[config.mk]
export PLATFORM = asap7
export DESIGN_NAME = fp16_align_shifter
export DESIGN_NICKNAME = d
export VERILOG_FILES = /design/src/rtl/fp16_align_shifter_pkg.sv /design/src/rtl/fp16_align_shifter_unpack.sv /design/src/rtl/fp16_align_shifter.sv
export SDC_FILE = /design/constraint.sdc
export NUM_CORES = 1
export LEC_CHECK = 0
export BUFFER_PORTS_ARGS = -buffer_cell BUFx2_ASAP7_75t_R
export CAP_MARGIN = 25
export CORE_AREA = 1 1 9.4 9.6
export CORNER = WC
export DETAILED_ROUTE_END_ITERATION = 6
export DIE_AREA = 0 0 10.4 10.6
export HOLD_SLACK_MARGIN = 15.0
export PLACE_DENSITY = 0.85
export SKIP_CTS_REPAIR_TIMING = 1
export SLEW_MARGIN = 15
export SYNTH_ARGS = -nofsm -noshare
export SYNTH_HDL_FRONTEND = slang
export SYNTH_SLANG_ARGS = --single-unit
[constraint.sdc]
# times in ps, capacitances in fF
create_clock -name clk -period 770 [get_ports clk]
set_input_delay 231 -clock clk [delete_from_list [all_inputs] [get_ports clk]]
set_output_delay 231 -clock clk [all_outputs]
set_load 3 [all_outputs]
[src/rtl/fp16_align_shifter_pkg.sv]
// Shared widths, field layout and FSM encoding for the FP16 adder alignment stage.
package fp16_pkg;

   localparam int EXP_W = 5;
   localparam int MAN_W = 10;
   localparam int SIG_W = MAN_W + 4;
   localparam int CNT_W = $clog2(SIG_W + 1);
   localparam logic [EXP_W-1:0] EXP_MAX = '1;

   typedef struct packed {
      logic             sign;
      logic [EXP_W-1:0] exp;
      logic [MAN_W-1:0] man;
   } fp16_t;

   typedef enum logic [1:0] {IDLE, SHIFT, DONE} align_state_e;

   // Aligned significand layout: {hidden, man, guard, round, sticky}
   function automatic logic [SIG_W-1:0] init_sig(input logic hidden, input logic [MAN_W-1:0] man);
      return {hidden, man, 3'b000};
   endfunction

endpackage

[src/rtl/fp16_align_shifter_unpack.sv]
// Splits an IEEE-754 half into the fields and class flags the alignment stage needs.
module fp16_unpack
   import fp16_pkg::*;
(
   input  fp16_t            x,
   output logic             sign,
   output logic [EXP_W-1:0] exp,
   output logic [MAN_W-1:0] man,
   output logic             hidden,
   output logic             is_sub,
   output logic             is_special
);

   assign sign       = x.sign;
   assign exp        = x.exp;
   assign man        = x.man;
   assign is_sub     = (x.exp == '0);
   assign hidden     = ~is_sub;
   assign is_special = (x.exp == EXP_MAX);

endmodule

[src/rtl/fp16_align_shifter.sv]
// FP16 operand alignment: picks the larger-exponent operand and right-shifts the other
// one bit per clock with guard/round/sticky, then holds the aligned pair for the adder.
//
// state | meaning
// IDLE  | waiting for operands, in_ready high
// SHIFT | shifting small_sig one bit per clock, cnt bits remaining
// DONE  | aligned pair valid, held until out_ready
module fp16_align_shifter
   import fp16_pkg::*;
(
   input  logic             clk,
   input  logic             rst_n,
   input  logic             in_valid,
   output logic             in_ready,
   input  logic [15:0]      a_in,
   input  logic [15:0]      b_in,
   input  logic [EXP_W-1:0] exp_diff,
   input  logic             exp_a_ge_b,
   output logic             out_valid,
   input  logic             out_ready,
   output logic             big_sign,
   output logic             small_sign,
   output logic [EXP_W-1:0] big_exp,
   output logic [SIG_W-1:0] big_sig,
   output logic [SIG_W-1:0] small_sig,
   output logic             swapped,
   output logic             eff_sub,
   output logic             special
);

   align_state_e     state, state_nxt;
   logic             a_sign, b_sign, a_hid, b_hid, a_sub, b_sub, a_spc, b_spc;
   logic [EXP_W-1:0] a_exp, b_exp, d_raw, d_adj;
   logic [MAN_W-1:0] a_man, b_man;
   logic [CNT_W-1:0] k_in, cnt;
   logic             accept, spc_in;

   fp16_unpack u_unpack_a (
      .x          (fp16_t'(a_in)),
      .sign       (a_sign),
      .exp        (a_exp),
      .man        (a_man),
      .hidden     (a_hid),
      .is_sub     (a_sub),
      .is_special (a_spc)
   );

   fp16_unpack u_unpack_b (
      .x          (fp16_t'(b_in)),
      .sign       (b_sign),
      .exp        (b_exp),
      .man        (b_man),
      .hidden     (b_hid),
      .is_sub     (b_sub),
      .is_special (b_spc)
   );

   assign accept = in_valid & in_ready;
   assign spc_in = a_spc | b_spc;
   assign d_raw  = exp_a_ge_b ? exp_diff : (~exp_diff + EXP_W'(1));
   // A subnormal's effective exponent is 1, not 0, so mixed pairs shift one less
   assign d_adj  = ((a_sub ^ b_sub) && (d_raw != '0)) ? d_raw - EXP_W'(1) : d_raw;
   assign k_in   = spc_in                    ? '0 :
                   (d_adj > EXP_W'(SIG_W))   ? CNT_W'(SIG_W) : CNT_W'(d_adj);

   always_ff @(posedge clk or negedge rst_n) begin
      if (!rst_n) state <= IDLE;
      else        state <= state_nxt;
   end

   always_comb begin
      state_nxt = state;
      case (state)
         IDLE:    if (in_valid)           state_nxt = (k_in != '0) ? SHIFT : DONE;
         SHIFT:   if (cnt == CNT_W'(1))   state_nxt = DONE;
         DONE:    if (out_ready)          state_nxt = IDLE;
         default:                         state_nxt = IDLE;
      endcase
   end

   assign in_ready  = (state == IDLE);
   assign out_valid = (state == DONE);

   always_ff @(posedge clk or negedge rst_n) begin
      if (!rst_n) begin
         big_sign   <= 1'b0;
         small_sign <= 1'b0;
         big_exp    <= '0;
         big_sig    <= '0;
         small_sig  <= '0;
         swapped    <= 1'b0;
         eff_sub    <= 1'b0;
         special    <= 1'b0;
         cnt        <= '0;
      end else if (accept) begin
         swapped <= ~exp_a_ge_b;
         eff_sub <= a_sign ^ b_sign;
         special <= spc_in;
         cnt     <= k_in;
         if (exp_a_ge_b) begin
            big_sign   <= a_sign;
            small_sign <= b_sign;
            big_exp    <= a_exp;
            big_sig    <= init_sig(a_hid, a_man);
            small_sig  <= init_sig(b_hid, b_man);
         end else begin
            big_sign   <= b_sign;
            small_sign <= a_sign;
            big_exp    <= b_exp;
            big_sig    <= init_sig(b_hid, b_man);
            small_sig  <= init_sig(a_hid, a_man);
         end
      end else if (state == SHIFT) begin
         // bit 1 falls into sticky; sticky stays set once any one-bit passes through
         small_sig <= {1'b0, small_sig[SIG_W-1:2], |small_sig[1:0]};
         cnt       <= cnt - CNT_W'(1);
      end
   end

endmodule
[asap7_excerpts/config.mk]
# Some lines of asap7/config.mk
# A value set with ?= is a default, which the design's own settings replace.
export DONT_USE_CELLS          = *x1p*_ASAP7* *xp*_ASAP7*
export DONT_USE_CELLS          += SDF* ICG*
export MIN_ROUTING_LAYER       ?= M2
export MIN_CLK_ROUTING_LAYER   ?= M4
export MAX_ROUTING_LAYER       ?= M7
[asap7_excerpts/tech.lef]
# Some lines of asap7/lef/asap7_tech_1x_201209.lef
LAYER M2
  TYPE ROUTING ;
  DIRECTION HORIZONTAL ;
  WIDTH 0.018 ;
  PITCH 0.045 0.036 ;
END M2
LAYER M3
  TYPE ROUTING ;
  DIRECTION VERTICAL ;
  PITCH 0.036 ;
  WIDTH 0.018 ;
END M3
LAYER M4
  TYPE ROUTING ;
  DIRECTION HORIZONTAL ;
  PITCH 0.048 ;
  WIDTH 0.024 ;
END M4
LAYER M5
  TYPE ROUTING ;
  DIRECTION VERTICAL ;
  PITCH 0.048 ;
  WIDTH 0.024 ;
END M5
LAYER M6
  TYPE ROUTING ;
  DIRECTION HORIZONTAL ;
  PITCH 0.064 ;
  WIDTH 0.032 ;
END M6
LAYER M7
  TYPE ROUTING ;
  DIRECTION VERTICAL ;
  PITCH 0.064 ;
  WIDTH 0.032 ;
  TYPE ROUTING ;
  DIRECTION VERTICAL ;
END M7
# Some lines of asap7/lef/asap7sc7p5t_28_R_1x_220121a.lef
SITE asap7sc7p5t
  CLASS CORE ;
  SIZE 0.054 BY 0.270 ;
END asap7sc7p5t
[asap7_excerpts/setRC.tcl]
# Some lines of asap7/setRC.tcl
# Resistance in kohm and capacitance in fF, per um of wire. Final timing uses extracted values instead.
set_layer_rc -layer M2 -resistance 4.62311E-02 -capacitance 1.84542E-01
set_layer_rc -layer M3 -resistance 3.63251E-02 -capacitance 1.53955E-01
set_layer_rc -layer M4 -resistance 2.03083E-02 -capacitance 1.89434E-01
set_layer_rc -layer M5 -resistance 1.93005E-02 -capacitance 1.71593E-01
set_layer_rc -layer M6 -resistance 1.18619E-02 -capacitance 1.76146E-01
set_layer_rc -layer M7 -resistance 1.25311E-02 -capacitance 1.47030E-01
set_wire_rc -signal -resistance 3.23151E-02 -capacitance 1.73323E-01
set_wire_rc -clock -resistance 5.13971E-02 -capacitance 1.44549E-01
[asap7_excerpts/cells.lib]
/* Excerpt of the cell library that the flow read, with its values unchanged. It holds, for a
   selection of cell families, the type with the most instances after synthesis of the first run.
   Some cells of the worst setup path after layout of the first run are included. Delay tables are
   given for some arcs of that path, cut to the rows and columns near its slews and loads. Units and
   nominal conditions, the same in each file, are given once. Everything else is left out. */
/* asap7/lib/NLDM/asap7sc7p5t_AO_RVT_SS_nldm_211120.lib.gz */
library (asap7sc7p5t_AO_RVT_SS_nldm_211120) {
  delay_model : table_lookup;
  capacitive_load_unit (1,ff);
  leakage_power_unit : "1pW";
  time_unit : "1ps";
  voltage_unit : "1V";
  nom_temperature : 100;
  nom_voltage : 0.63;
  operating_conditions (PVT_0P63V_100C) {
    process : 1;
    temperature : 100;
    voltage : 0.63;
  }
  cell (AOI21x1_ASAP7_75t_R) {
    area : 0.11664;
    leakage_power () {
      value : 1808.77;
    }
    pin (Y) {
      direction : output;
      function : "(!A1 * !B) + (!A2 * !B)";
    }
    pin (A1) {
      direction : input;
      capacitance : 1.02945;
      rise_capacitance : 1.02081;
      fall_capacitance : 1.02945;
    }
    pin (A2) {
      direction : input;
      capacitance : 0.885352;
      rise_capacitance : 0.885352;
      fall_capacitance : 0.883103;
    }
    pin (B) {
      direction : input;
      capacitance : 1.06635;
      rise_capacitance : 1.06635;
      fall_capacitance : 1.06424;
    }
  }
}
/* asap7/lib/NLDM/asap7sc7p5t_INVBUF_RVT_SS_nldm_220122.lib.gz */
library (asap7sc7p5t_INVBUF_RVT_SS_nldm_211120) {
  lu_table_template (delay_template_7x7_x1) {
    variable_1 : input_net_transition;
    variable_2 : total_output_net_capacitance;
  }
  cell (BUFx2_ASAP7_75t_R) {
    area : 0.0729;
    pin (Y) {
      direction : output;
      function : "A";
      timing () {
        related_pin : "A";
        timing_sense : positive_unate;
        timing_type : combinational;
        cell_fall (delay_template_7x7_x1) {
          index_1 ("20, 40");
          index_2 ("1.44, 2.88, 5.76");
          values ( \
            "32.9584, 37.607, 45.5072", \
            "39.9892, 44.6455, 52.5143" \
          );
        }
      }
    }
    pin (A) {
      direction : input;
      capacitance : 0.5065;
      rise_capacitance : 0.5065;
      fall_capacitance : 0.506375;
    }
  }
  cell (INVx1_ASAP7_75t_R) {
    area : 0.04374;
    leakage_power () {
      value : 707.158;
    }
    pin (Y) {
      direction : output;
      function : "!A";
      timing () {
        related_pin : "A";
        timing_sense : negative_unate;
        timing_type : combinational;
        cell_rise (delay_template_7x7_x1) {
          index_1 ("20, 40, 80");
          index_2 ("5.76, 11.52, 23.04");
          values ( \
            "47.7034, 84.4857, 158.116", \
            "55.3468, 92.0173, 165.379", \
            "70.5385, 107.323, 180.453" \
          );
        }
      }
    }
    pin (A) {
      direction : input;
      capacitance : 0.578766;
      rise_capacitance : 0.578766;
      fall_capacitance : 0.578112;
    }
  }
}
/* asap7/lib/NLDM/asap7sc7p5t_OA_RVT_SS_nldm_211120.lib.gz */
library (asap7sc7p5t_OA_RVT_SS_nldm_211120) {
  cell (OA211x2_ASAP7_75t_R) {
    area : 0.11664;
    leakage_power () {
      value : 2244.72;
    }
    pin (Y) {
      direction : output;
      function : "(A1 * B * C) + (A2 * B * C)";
    }
    pin (A1) {
      direction : input;
      capacitance : 0.452518;
      rise_capacitance : 0.450054;
      fall_capacitance : 0.452518;
    }
    pin (A2) {
      direction : input;
      capacitance : 0.481403;
      rise_capacitance : 0.481403;
      fall_capacitance : 0.480953;
    }
    pin (B) {
      direction : input;
      capacitance : 0.364942;
      rise_capacitance : 0.364942;
      fall_capacitance : 0.359935;
    }
    pin (C) {
      direction : input;
      capacitance : 0.375156;
      rise_capacitance : 0.375156;
      fall_capacitance : 0.368269;
    }
  }
}
/* asap7/lib/NLDM/asap7sc7p5t_SEQ_RVT_SS_nldm_220123.lib */
library (asap7sc7p5t_SEQ_RVT_SS_nldm_220123) {
  lu_table_template (delay_template_7x7) {
    variable_1 : input_net_transition;
    variable_2 : total_output_net_capacitance;
  }
  cell (DFFASRHQNx1_ASAP7_75t_R) {
    area : 0.37908;
    leakage_power () {
      value : 4004.39;
    }
    pin (QN) {
      direction : output;
      function : "IQN";
      timing () {
        related_pin : "CLK";
        timing_sense : non_unate;
        timing_type : rising_edge;
        cell_fall (delay_template_7x7) {
          index_1 ("40, 80");
          index_2 ("1.44, 2.88, 5.76");
          values ( \
            "102.134, 116.347, 136.878", \
            "113.186, 127.4, 147.952" \
          );
        }
      }
    }
    pin (CLK) {
      direction : input;
      capacitance : 0.433982;
      rise_capacitance : 0.433982;
      fall_capacitance : 0.433396;
    }
    pin (D) {
      direction : input;
      capacitance : 0.527811;
      rise_capacitance : 0.527811;
      fall_capacitance : 0.521693;
    }
    pin (RESETN) {
      direction : input;
      capacitance : 0.704025;
      rise_capacitance : 0.704025;
      fall_capacitance : 0.701066;
    }
    pin (SETN) {
      direction : input;
      capacitance : 1.02641;
      rise_capacitance : 1.02641;
      fall_capacitance : 1.0259;
    }
    ff (IQN,IQNN) {
      clear : "!SETN";
      clocked_on : "CLK";
      next_state : "!D";
      preset : "!RESETN";
    }
  }
}
/* asap7/lib/NLDM/asap7sc7p5t_SIMPLE_RVT_SS_nldm_211120.lib.gz */
library (asap7sc7p5t_SIMPLE_RVT_SS_nldm_211120) {
  lu_table_template (delay_template_7x7_x1) {
    variable_1 : input_net_transition;
    variable_2 : total_output_net_capacitance;
  }
  cell (NAND2x1_ASAP7_75t_R) {
    area : 0.08748;
    leakage_power () {
      value : 1019.9;
    }
    pin (Y) {
      direction : output;
      function : "(!A) + (!B)";
    }
    pin (A) {
      direction : input;
      capacitance : 0.924899;
      rise_capacitance : 0.924899;
      fall_capacitance : 0.89242;
    }
    pin (B) {
      direction : input;
      capacitance : 0.924444;
      rise_capacitance : 0.924352;
      fall_capacitance : 0.924444;
    }
  }
  cell (NOR2x1_ASAP7_75t_R) {
    area : 0.08748;
    pin (Y) {
      direction : output;
      function : "(!A * !B)";
      timing () {
        related_pin : "A";
        timing_sense : negative_unate;
        timing_type : combinational;
        cell_fall (delay_template_7x7_x1) {
          index_1 ("40, 80, 160");
          index_2 ("0.72, 1.44");
          values ( \
            "23.6587, 28.3449", \
            "32.5823, 38.8807", \
            "45.3184, 54.0087" \
          );
        }
      }
    }
    pin (A) {
      direction : input;
      capacitance : 0.940205;
      rise_capacitance : 0.913092;
      fall_capacitance : 0.940205;
    }
    pin (B) {
      direction : input;
      capacitance : 0.955654;
      rise_capacitance : 0.955654;
      fall_capacitance : 0.953931;
    }
  }
}
Use of the excerpt's cells after synthesis of the first run
{"cell": "INVx1", "n": 59, "total_area_um2": 2.581}
{"cell": "DFFASRHQNx1", "n": 41, "total_area_um2": 15.542}
{"cell": "NAND2x1", "n": 36, "total_area_um2": 3.149}
{"cell": "OA211x2", "n": 30, "total_area_um2": 3.499}
{"cell": "AOI21x1", "n": 22, "total_area_um2": 2.566}
{"cell": "BUFx2", "n": 21, "total_area_um2": 1.531}
{"cell": "NOR2x1", "n": 13, "total_area_um2": 1.137}
{"cell": "types not in the excerpt (24)", "n": 93, "total_area_um2": 9.535}
{"cell": "total", "n": 315, "total_area_um2": 39.541}

Cell delays on the worst setup path of the routed design of the first run
Loads are pin plus wire capacitance. Wire resistance can move a delay away from a plain table lookup.
{"block": "layout_path_start", "kind": "flip-flop to output port", "launch_clk_at_ps": 78.0}
{"cell": "DFFASRHQNx1", "pins": "CLK->QN", "edges": "rise->fall", "input_wire_delay_ps": 0.0, "input_slew_ps": 52.9, "load_fF": 2.70, "arc_delay_ps": 118.0}
{"cell": "INVx1", "pins": "A->Y", "edges": "fall->rise", "input_wire_delay_ps": 0.1, "input_slew_ps": 58.5, "load_fF": 7.85, "arc_delay_ps": 75.4}
{"cell": "NOR2x1", "pins": "A->Y", "edges": "rise->fall", "input_wire_delay_ps": 0.6, "input_slew_ps": 124.0, "load_fF": 0.59, "arc_delay_ps": 38.2}
{"cell": "BUFx2", "pins": "A->Y", "edges": "fall->fall", "input_wire_delay_ps": 0.0, "input_slew_ps": 36.4, "load_fF": 3.11, "arc_delay_ps": 43.9}
{"block": "layout_path_end", "t_arrival_ps": 354.6, "required_ps": 539.0, "slack_ps": 184.4}

==> results of run 1 <==
## registers in the layout (all words and copies together), names as in the netlist
signal,flops
eff_sub,1
state,2
special,1
swapped,1
big_sign,1
big_sig,11
small_sig,14
big_exp,5
cnt,4
small_sign,1
## worst paths after layout
check	startpoint	end	slack, ps	depth (start not counted)
max reg2reg	state[1]	small_sig[11]	294	5
max in group asynchronous	rst_n	state[1]	453	2
min	big_sig[6]	big_sig[6]	83	1
min in group asynchronous	rst_n	big_sig[6]	161	1
max	state[0]	out_valid	184	3
min reg2reg	big_sig[6]	big_sig[6]	83	1
## Yosys cell counts
cell | n | area (sq um)
OR2x4 | 1 | 0.117
AO21x2 | 1 | 0.102
AND3x1 | 9 | 0.787
INVx1 | 59 | 2.58
TIEHIx1 | 1 | 0.0437
AO32x1 | 5 | 0.583
AND2x2 | 3 | 0.262
OA21x2 | 14 | 1.43
AOI211x1 | 3 | 0.525
BUFx6f | 1 | 0.146
OA211x2 | 30 | 3.50
XNOR2x2 | 2 | 0.321
OR3x1 | 8 | 0.700
OAI21x1 | 6 | 0.700
NAND2x1 | 36 | 3.15
AND4x1 | 2 | 0.204
BUFx4f | 1 | 0.117
OR4x1 | 1 | 0.102
OR5x2 | 2 | 0.262
BUFx3 | 1 | 0.0875
BUFx2 | 21 | 1.53
OR2x2 | 3 | 0.262
AND4x2 | 1 | 0.117
TIELOx1 | 1 | 0.0437
AO21x1 | 22 | 1.92
XOR2x2 | 2 | 0.321
AND5x1 | 2 | 0.233
DFFASRHQNx1 | 41 | 15.5
NOR2x1 | 13 | 1.14
AOI21x1 | 22 | 2.57
AO22x2 | 1 | 0.146
## final cells by class
type,count,area share
multi-input cells,189,0.404
flip-flops and latches,41,0.323
repair buffers,83,0.128
inverters,59,0.0536
tie cells,44,0.0400
well taps,62,0.0376
clock buffers,6,0.0118
clock inverters,1,0.00152
## metal layers
| layer | share of wire | up-vias | track usage |
|---|---|---|---|
| M3 | 0.50 | 241 | 0.187 |
| M2 | 0.34 | 1704 | 0.197 |
| M4 | 0.12 | 42 | 0.0298 |
| M5 | 0.044 | 0 | 0.0300 |
| M1 | - | 1215 | - |
| M6 | 0 | 0 | 0 |
| M7 | 0 | - | 0 |
## worst register-to-register path, delay by kind of cell (launching register included)
kind	cells	stage delay, ps
DFF	1	155
and+or+nand+nor	1	122
AOI/OAI and AO/OA	3	121
buffers and inverters	1	77
## metrics by stage
step           setup slack (ps)  area (sq um)  hold WS [ps]  power (mW)  std cells
3_5_place_dp                142          47.5          84.3       0.254        478
2_1_floorplan               185          41.4          80.7       0.218        357
5_1_grt                     163          48.1          86.0       0.288        485
6_report                    184          48.1          82.7       0.277        485
4_1_cts                     185          48.1          82.9       0.278        485
3_3_place_gp                147          47.5          83.5       0.251        478
## power breakdown
group	internal [mW]	total (mW)	switching (mW)
Combinational	0.0670	0.149	0.0814
Sequential	0.0858	0.103	0.0169
Clock	0.00994	0.0254	0.0154
Total	0.163	0.277	0.114
## logic make-up after synthesis
kind of cell,Yosys count,synth area share
AOI/OAI and AO/OA,104,0.290
other,2,0.00221
DFF,41,0.393
xor gates and xnor gates,4,0.0162
and+or+nand+nor,81,0.185
buffers and inverters,83,0.113
==> key figures, run 1 <==
Clocking
  – CTS H-Tree Depth: 2
  – Clock tree buffer depth: 2
  – Clk Latency, worst-skew pair: 79 ps
  – Worst-path clk slew: 56 ps
  – CTS Buf Count: 5
  – TritonCTS Sinks: 41
  – TritonCTS clock tree: done
  – Clk root buf: BUFx2

Drt
  – ANT nets after route: 0
  – Drt wl/cell: 1.67 um
  – Routed length on M3: 406 um
  – DRC Markers: 0
  – M4 WL post-DR: 94 um
  – M2 Wirelength: 274 um
  – Initial DRC count: 78
  – Via/cell ratio: 6.60
  – 1st-pass router iterations: 4
  – Routed Wire Length: 812 um
  – DR vias: 3,202

Global routing
  – Largest net degree at the start of global routing: 55
  – First-pass GRT wire length: 1.34 mm
  – Vias in the first global route: 2,979
  – GR Util All Layers: 0.0911
  – GRT Residual Overflow: 0

Hold path
  – Hold crit path type: reg -> reg

Setup path
  – Worst Path Buf+Inv: 2
  – Delay-heaviest family, CP: buffers and inverters
  – CP max stage delay: 118 ps
  – Worst Path Max Fanout: 10
  – CP required: 539 ps
  – Crit path DAT: 355 ps
  – Crit path cell chain: INVx1, NOR2x1, BUFx2
  – Slowest stage cell, crit path: DFFASRHQNx1
  – Type of destination of the critical path: output port
  – Type of the worst setup path: reg -> out
  – Crit path launch type: flop

Layout
  – # fillers: 424
  – Area grow syn2layout: 21.7%
  – Most common cell after layout, fill and taps aside: BUFx2
  – Most frequent cells in the layout: BUFx2, INVx1, DFFASRHQNx1, TIEHIx1, NAND2x1
  – Area occupied by multi-input gates: 19.4 sq um
  – Fraction of layout cells with a size suffix above 1: 0.355
  – # diodes: 0
  – Final nets: 465
  – Reg area: 15.5 sq um
  – Final Util: 0.687

Die
  – Ports: 82
  – Starting Density: 0.564
  – Die Area: 110 sq um
  – Chip Height: 10.6 um
  – Die width: 10.4 um
  – Site Rows: 31
  – Core Area: 70.1 sq um

Logic synthesis
  – Synth Instances: 315
  – Unique masters post-synth: 31
  – Syn Area/Cell: 0.126 sq um
  – FF+latch count, synth: 41
  – Post-synthesis sequential area ratio: 0.393
  – YS warnings: 1
  – Netlist Area Pre-Place: 39.5 sq um

STA
  – Worst-Margin Slew: 260 ps
  – Final Hold Vio Count: 0
  – Slew headroom: 0.187
  – Final cycle utilization of the critical path: 0.761
  – Setup TNS: 0 ps
  – RSZ-0062 raised after global routing: false
  – F_max: 1710 MHz
  – Final setup vio count: 0
  – Skew final: 7.87 ps
  – Max-slew violation count: 0
  – Final Critical Period: 586 ps

Power
  – Maximum VDD drop: 1.39 mV
  – PwrDens: 5750 nW/um^2
  – Leakage: 432 nW

Place
  – Global placer's final weighted congestion: 0.515
  – DP Wirelength: 640 um
  – PortBufs: 78

Job
  – Maxcap violations: 0

Outcome
  – Status: completed
No activity file was read; power rests on OpenSTA's default activity.
==> run 2, diff against run 1 <==
--- a/config.mk
+++ b/config.mk
@@ -7,12 +7,12 @@
 export LEC_CHECK = 0
 export BUFFER_PORTS_ARGS = -buffer_cell BUFx2_ASAP7_75t_R
 export CAP_MARGIN = 25
-export CORE_AREA = 1 1 9.4 9.6
+export CORE_AREA = 1 1 9.7 9.9
 export CORNER = WC
 export DETAILED_ROUTE_END_ITERATION = 6
-export DIE_AREA = 0 0 10.4 10.6
+export DIE_AREA = 0 0 10.7 10.9
 export HOLD_SLACK_MARGIN = 15.0
-export PLACE_DENSITY = 0.85
+export PLACE_DENSITY = 0.81
 export SKIP_CTS_REPAIR_TIMING = 1
 export SLEW_MARGIN = 15
 export SYNTH_ARGS = -nofsm -noshare
==> constraint.sdc (replaced) <==
# times in ps, capacitances in fF
create_clock -name clk -period 550 [get_ports clk]
set_input_delay 165 -clock clk [delete_from_list [all_inputs] [get_ports clk]]
set_output_delay 165 -clock clk [all_outputs]
set_load 3 [all_outputs]
==> run 2 against run 1 <==
Power up 41%. Largest power group unchanged. Global-route usage down 0.18 points. Utilization down 3.0 points.
==> key figures, run 2 (synthesized netlist as in run 1, its figures left out) <==
Drt
  – M2 Wirelength: 281 um (was 274 um)
  – Drt wl/cell: 1.66 um (was 1.67 um)
  – Via/cell ratio: 6.38 (was 6.60)
  – 1st-pass router iterations: 4 (unchanged)
  – Initial DRC count: 92 (was 78)
  – Routed Wire Length: 828 um (was 812 um)
  – ANT nets after route: 0 (unchanged)
  – DRC Markers: 0 (unchanged)
  – DR vias: 3,179 (was 3,202)
  – Routed length on M3: 412 um (was 406 um)
  – M4 WL post-DR: 101 um (was 94 um)

STA
  – Slew headroom: 0.397 (was 0.187)
  – F_max: 1920 MHz
  – Worst-Margin Slew: 193 ps (was 260 ps)
  – Final Critical Period: 522 ps
  – Final cycle utilization of the critical path: 0.949
  – Hold_ws: 81.2 ps (was 82.7 ps)
  – Final setup vio count: 0 (unchanged)
  – Worst setup margin: 28.0 ps (was 184 ps)
  – RSZ-0062 raised after global routing: false (unchanged)
  – Skew final: 7.55 ps (was 7.87 ps)
  – Max-slew violation count: 0 (unchanged)
  – Final Hold Vio Count: 0 (unchanged)

Layout
  – Final Util: 0.657 (was 0.687)
  – Largest regs: small_sig x14, big_sig x11, big_exp x5 (unchanged)
  – # diodes: 0 (unchanged)
  – Final nets: 475 (was 465)
  – Most common cell after layout, fill and taps aside: BUFx2 (unchanged)
  – Area grow syn2layout: 24.0% (was 21.7%)
  – Fraction of layout cells with a size suffix above 1: 0.371 (was 0.355)
  – Largest register FFs: 14 (unchanged)
  – Largest register by flop count: small_sig (unchanged)
  – Most frequent cells in the layout: BUFx2, INVx1, DFFASRHQNx1, TIEHIx1, NAND2x1 (unchanged)

Clocking
  – TritonCTS Sinks: 41 (unchanged)
  – Clk Latency, worst-skew pair: 81 ps (was 79 ps)
  – Clock tree buffer depth: 2 (unchanged)
  – CTS Buf Count: 5 (unchanged)
  – Clk root buf: BUFx2 (unchanged)
  – Worst-path clk slew: 60 ps (was 56 ps)
  – CTS H-Tree Depth: 2 (unchanged)
  – TritonCTS clock tree: done (unchanged)

Die
  – Die Area: 117 sq um (was 110 sq um)
  – Chip Height: 10.9 um (was 10.6 um)
  – Starting Density: 0.530 (was 0.564)
  – Core Area: 74.6 sq um (was 70.1 sq um)
  – Site Rows: 32 (was 31)
  – Die width: 10.7 um (was 10.4 um)
  – Ports: 82 (unchanged)

Global routing
  – GRT Residual Overflow: 0 (unchanged)
  – GR Util All Layers: 0.0892 (was 0.0911)
  – M2 GRT Util: 0.201 (was 0.197)
  – First-pass GRT wire length: 1.37 mm (was 1.34 mm)
  – Largest net degree at the start of global routing: 51 (was 55)
  – M3 Track Usage GR: 0.176 (was 0.187)
  – Vias in the first global route: 3,081 (was 2,979)
  – M4 Use GR: 0.0326 (was 0.0298)
  – Grt peak-use layer: M2 (unchanged)

Setup path
  – Type of the worst setup path: reg -> out (unchanged)
  – Worst Path Max Fanout: 10 (unchanged)
  – Type of destination of the critical path: output port (unchanged)
  – Crit path launch type: flop (unchanged)
  – Crit path DAT: 357 ps (was 355 ps)
  – CP required: 385 ps (was 539 ps)

Place
  – Global placer's final weighted congestion: 0.546 (was 0.515)
  – DP Wirelength: 654 um (was 640 um)
  – Dpl ws: -3.85 ps (was 142 ps)
  – PortBufs: 78 (unchanged)

Hold path
  – Hold crit path type: reg -> reg (unchanged)

Power
  – Power, Total: 0.392 mW (was 0.277 mW)
  – PwrDens: 7990 nW/um^2 (was 5750 nW/um^2)
  – Maximum VDD drop: 2.05 mV (was 1.39 mV)
  – Leakage: 446 nW (was 432 nW)

Job
  – Maxcap violations: 0 (unchanged)

Outcome
  – Status: completed (unchanged)
## run 2: changes by cell type in the layout (fill, tap and decap cells not counted), sizes merged
| cell | previous run | this run |
|---|---|---|
| BUF | 89 | 99 |
| INV | 60 | 61 |
## run 2: worst paths after layout
check                                start            end  slack, ps  depth (start not counted)
worst min-delay path            big_sig[5]     big_sig[5]         81                          1
worst max register to register    state[1]  small_sig[11]        150                          5
worst max-delay path              state[0]      out_valid         28                          3
worst min register to register  big_sig[5]     big_sig[5]         81                          1
max in group asynchronous            rst_n     big_sig[8]        310                          2
min in group asynchronous            rst_n     big_sig[4]        103                          1
## run 2: through the flow
stage	area [sq um]	setup TNS [ps]	instances
after floorplan	41.4	0	357
after global placement	48.3	0	490
after detailed placement	48.3	-9.83	490
after CTS	49.0	0	498
after global routing	49.0	0	498
final	49.0	0	498
## run 2: per-layer routing
layer	vias to the layer above	share of wire
M1	1236	-
M2	1700	0.34
M3	204	0.50
M4	39	0.12
M5	0	0.037
M6	0	0
M7	-	0
## run 2: critical path, stage by stage, from the launching register on
cell and delay [ps]:
DFFASRHQNx1 119, INVx1 73, NOR2x1 39, BUFx2 44
## run 2: where the power goes
group / switching [mW] / total (mW) / internal, mW
clock: 0.0234 / 0.0380 / 0.0146
sequential: 0.0222 / 0.142 / 0.120
combinational: 0.116 / 0.211 / 0.0948
total: 0.162 / 0.392 / 0.230
## run 2: final cells by class
type,count,area (sq um)
fill,433,25.6
multi-input combinational,189,19.4
sequential,41,15.5
timing repair buffer,93,6.94
inverter,59,2.58
tie,44,1.92
tap,64,1.87
clock buffer,6,0.569
clock inverter,2,0.146
==> run 3, diff against run 2 <==
--- a/config.mk
+++ b/config.mk
@@ -6,7 +6,6 @@
 export NUM_CORES = 1
 export LEC_CHECK = 0
 export BUFFER_PORTS_ARGS = -buffer_cell BUFx2_ASAP7_75t_R
-export CAP_MARGIN = 25
 export CORE_AREA = 1 1 9.7 9.9
 export CORNER = WC
 export DETAILED_ROUTE_END_ITERATION = 6
==> constraint.sdc (replaced) <==
# times in ps, capacitances in fF
create_clock -name clk -period 500 [get_ports clk]
set_input_delay 150 -clock clk [delete_from_list [all_inputs] [get_ports clk]]
set_output_delay 150 -clock clk [all_outputs]
set_load 3 [all_outputs]
==> run 3 against run 2 <==
Non-clock buffer count up 12. Clock-buffer cell count unchanged. Worst setup slack worse by 4.2 ps. Critical path depth unchanged.
==> key figures, run 3 (synthesized netlist as in run 1, its figures left out) <==
Clocking
  – Clock tree buffer depth: 2 (unchanged)
  – TritonCTS clock tree: done (unchanged)
  – TritonCTS Sinks: 41 (unchanged)
  – Clk Latency, worst-skew pair: 79 ps (was 81 ps)
  – Clk root buf: BUFx2 (unchanged)
  – CTS H-Tree Depth: 2 (unchanged)
  – CTS Buf Count: 5 (unchanged)
  – Worst-path clk slew: 58 ps (was 60 ps)

Die
  – Die Area: 117 sq um (unchanged)
  – Ports: 82 (unchanged)
  – Die width: 10.7 um (unchanged)
  – Chip Height: 10.9 um (unchanged)
  – Site Rows: 32 (unchanged)
  – Core Area: 74.6 sq um (unchanged)
  – Starting Density: 0.530 (unchanged)

STA
  – Final setup vio count: 0 (unchanged)
  – Setup TNS: 0 ps (unchanged)
  – Final cycle utilization of the critical path: 0.952
  – Worst-Margin Slew: 178 ps (was 193 ps)
  – F_max: 2100 MHz
  – Skew final: 8.25 ps (was 7.55 ps)
  – Slew headroom: 0.445 (was 0.397)
  – Final Hold Vio Count: 0 (unchanged)
  – Max-slew violation count: 0 (unchanged)
  – Hold_ws: 81.5 ps (was 81.2 ps)
  – Final Critical Period: 476 ps
  – RSZ-0062 raised after global routing: false (unchanged)

Global routing
  – Largest net degree at the start of global routing: 28 (was 51)
  – First-pass GRT wire length: 1.37 mm (about the same)
  – GR Util All Layers: 0.0892 (about the same)
  – Vias in the first global route: 3,132 (was 3,081)
  – GRT Residual Overflow: 0 (unchanged)

Drt
  – Routed Wire Length: 826 um (was 828 um)
  – Drt wl/cell: 1.62 um (was 1.66 um)
  – 1st-pass router iterations: 4 (unchanged)
  – DRC Markers: 0 (unchanged)
  – ANT nets after route: 0 (unchanged)
  – DR vias: 3,232 (was 3,179)
  – Via/cell ratio: 6.34 (was 6.38)
  – Initial DRC count: 98 (was 92)

Layout
  – # fillers: 448 (was 433)
  – Largest regs: small_sig x14, big_sig x11, big_exp x5 (unchanged)
  – Largest register by flop count: small_sig (unchanged)
  – Post-route cell area: 50.0 sq um (was 49.0 sq um)
  – Final nets: 487 (was 475)
  – Most frequent cells in the layout: BUFx2, INVx1, DFFASRHQNx1, TIEHIx1, NAND2x1 (unchanged)
  – Largest register FFs: 14 (unchanged)
  – Area grow syn2layout: 26.5% (was 24.0%)
  – # diodes: 0 (unchanged)
  – Fraction of layout cells with a size suffix above 1: 0.390 (was 0.371)
  – Most common cell after layout, fill and taps aside: BUFx2 (unchanged)

Setup path
  – Worst Path Max Fanout: 10 (unchanged)
  – CP required: 350 ps (was 385 ps)
  – Type of destination of the critical path: output port (unchanged)
  – Crit path DAT: 326 ps (was 357 ps)
  – Crit path launch type: flop (unchanged)
  – Type of the worst setup path: reg -> out (unchanged)

Outcome
  – Status: completed (unchanged)

Place
  – Placed cell areas: 49.3 sq um (was 48.3 sq um)
  – DP Wirelength: 668 um (was 654 um)
  – PortBufs: 78 (unchanged)
  – Global placer's final weighted congestion: 0.537 (was 0.546)

Power
  – Leakage: 461 nW (was 446 nW)
  – PwrDens: 8600 nW/um^2 (was 7990 nW/um^2)
  – Maximum VDD drop: 2.21 mV (was 2.05 mV)

Job
  – Maxcap violations: 0 (unchanged)

Hold path
  – Hold crit path type: reg -> reg (unchanged)
-- run 3: path summary, 6_finish.rpt --
path,start,endpoint,slack [ps],cells past startpoint
setup / recovery,state[0],out_valid,24,3
hold / removal,small_sign,small_sign,82,1
max in group asynchronous,rst_n,small_sig[11],272,2
min in group asynchronous,rst_n,big_sig[6],85,1
setup reg to reg,state[1],big_sign,95,5
hold reg to reg,small_sign,small_sign,82,1
-- run 3: area by class of cell --
type,count,area [sq um],share of cell area
Clock buffer,6,0.569,0.0114
Clock inverter,2,0.146,0.00291
Inverter,59,2.60,0.0519
Multi-Input combinational cell,189,19.4,0.389
Sequential cell,41,15.5,0.311
Tap cell,64,1.87,0.0373
Tie cell,44,1.92,0.0385
Timing Repair Buffer,105,7.93,0.159
-- run 3: power by group --
group / internal, mW / switching (mW)
Sequential: 0.132 / 0.0235
Combinational: 0.105 / 0.128
Clock: 0.0160 / 0.0251
-- run 3: layer usage --
metal  routed length [um]  up-vias  share of wire  track usage
M2                    285     1736           0.35        0.200
M7                      0        -              0            0
M5                     32        0          0.039       0.0280
M1                      -     1260              -            -
M4                    100       36           0.12       0.0333
M6                      0        0              0            0
M3                    407      200           0.49        0.176
-- run 3: worst max-delay path, cell delays in order, from the launching register on --
cell	delay [ps]
DFFASRHQNx1	124
INVx2	51
NOR2x1	30
BUFx2	41
-- run 3: per-stage QoR --
step / utilization / power [mW] / setup slack [ps] / cells
finish: 0.670 / 0.430 / 23.8 / 510
floorplan: - / 0.335 / -0.841 / 357
detailed placement: 0.660 / 0.394 / -38.9 / 502
global route: 0.670 / 0.449 / 12.0 / 510
global placement: 0.660 / 0.390 / -36.5 / 502
CTS: 0.670 / 0.433 / -7.99 / 510
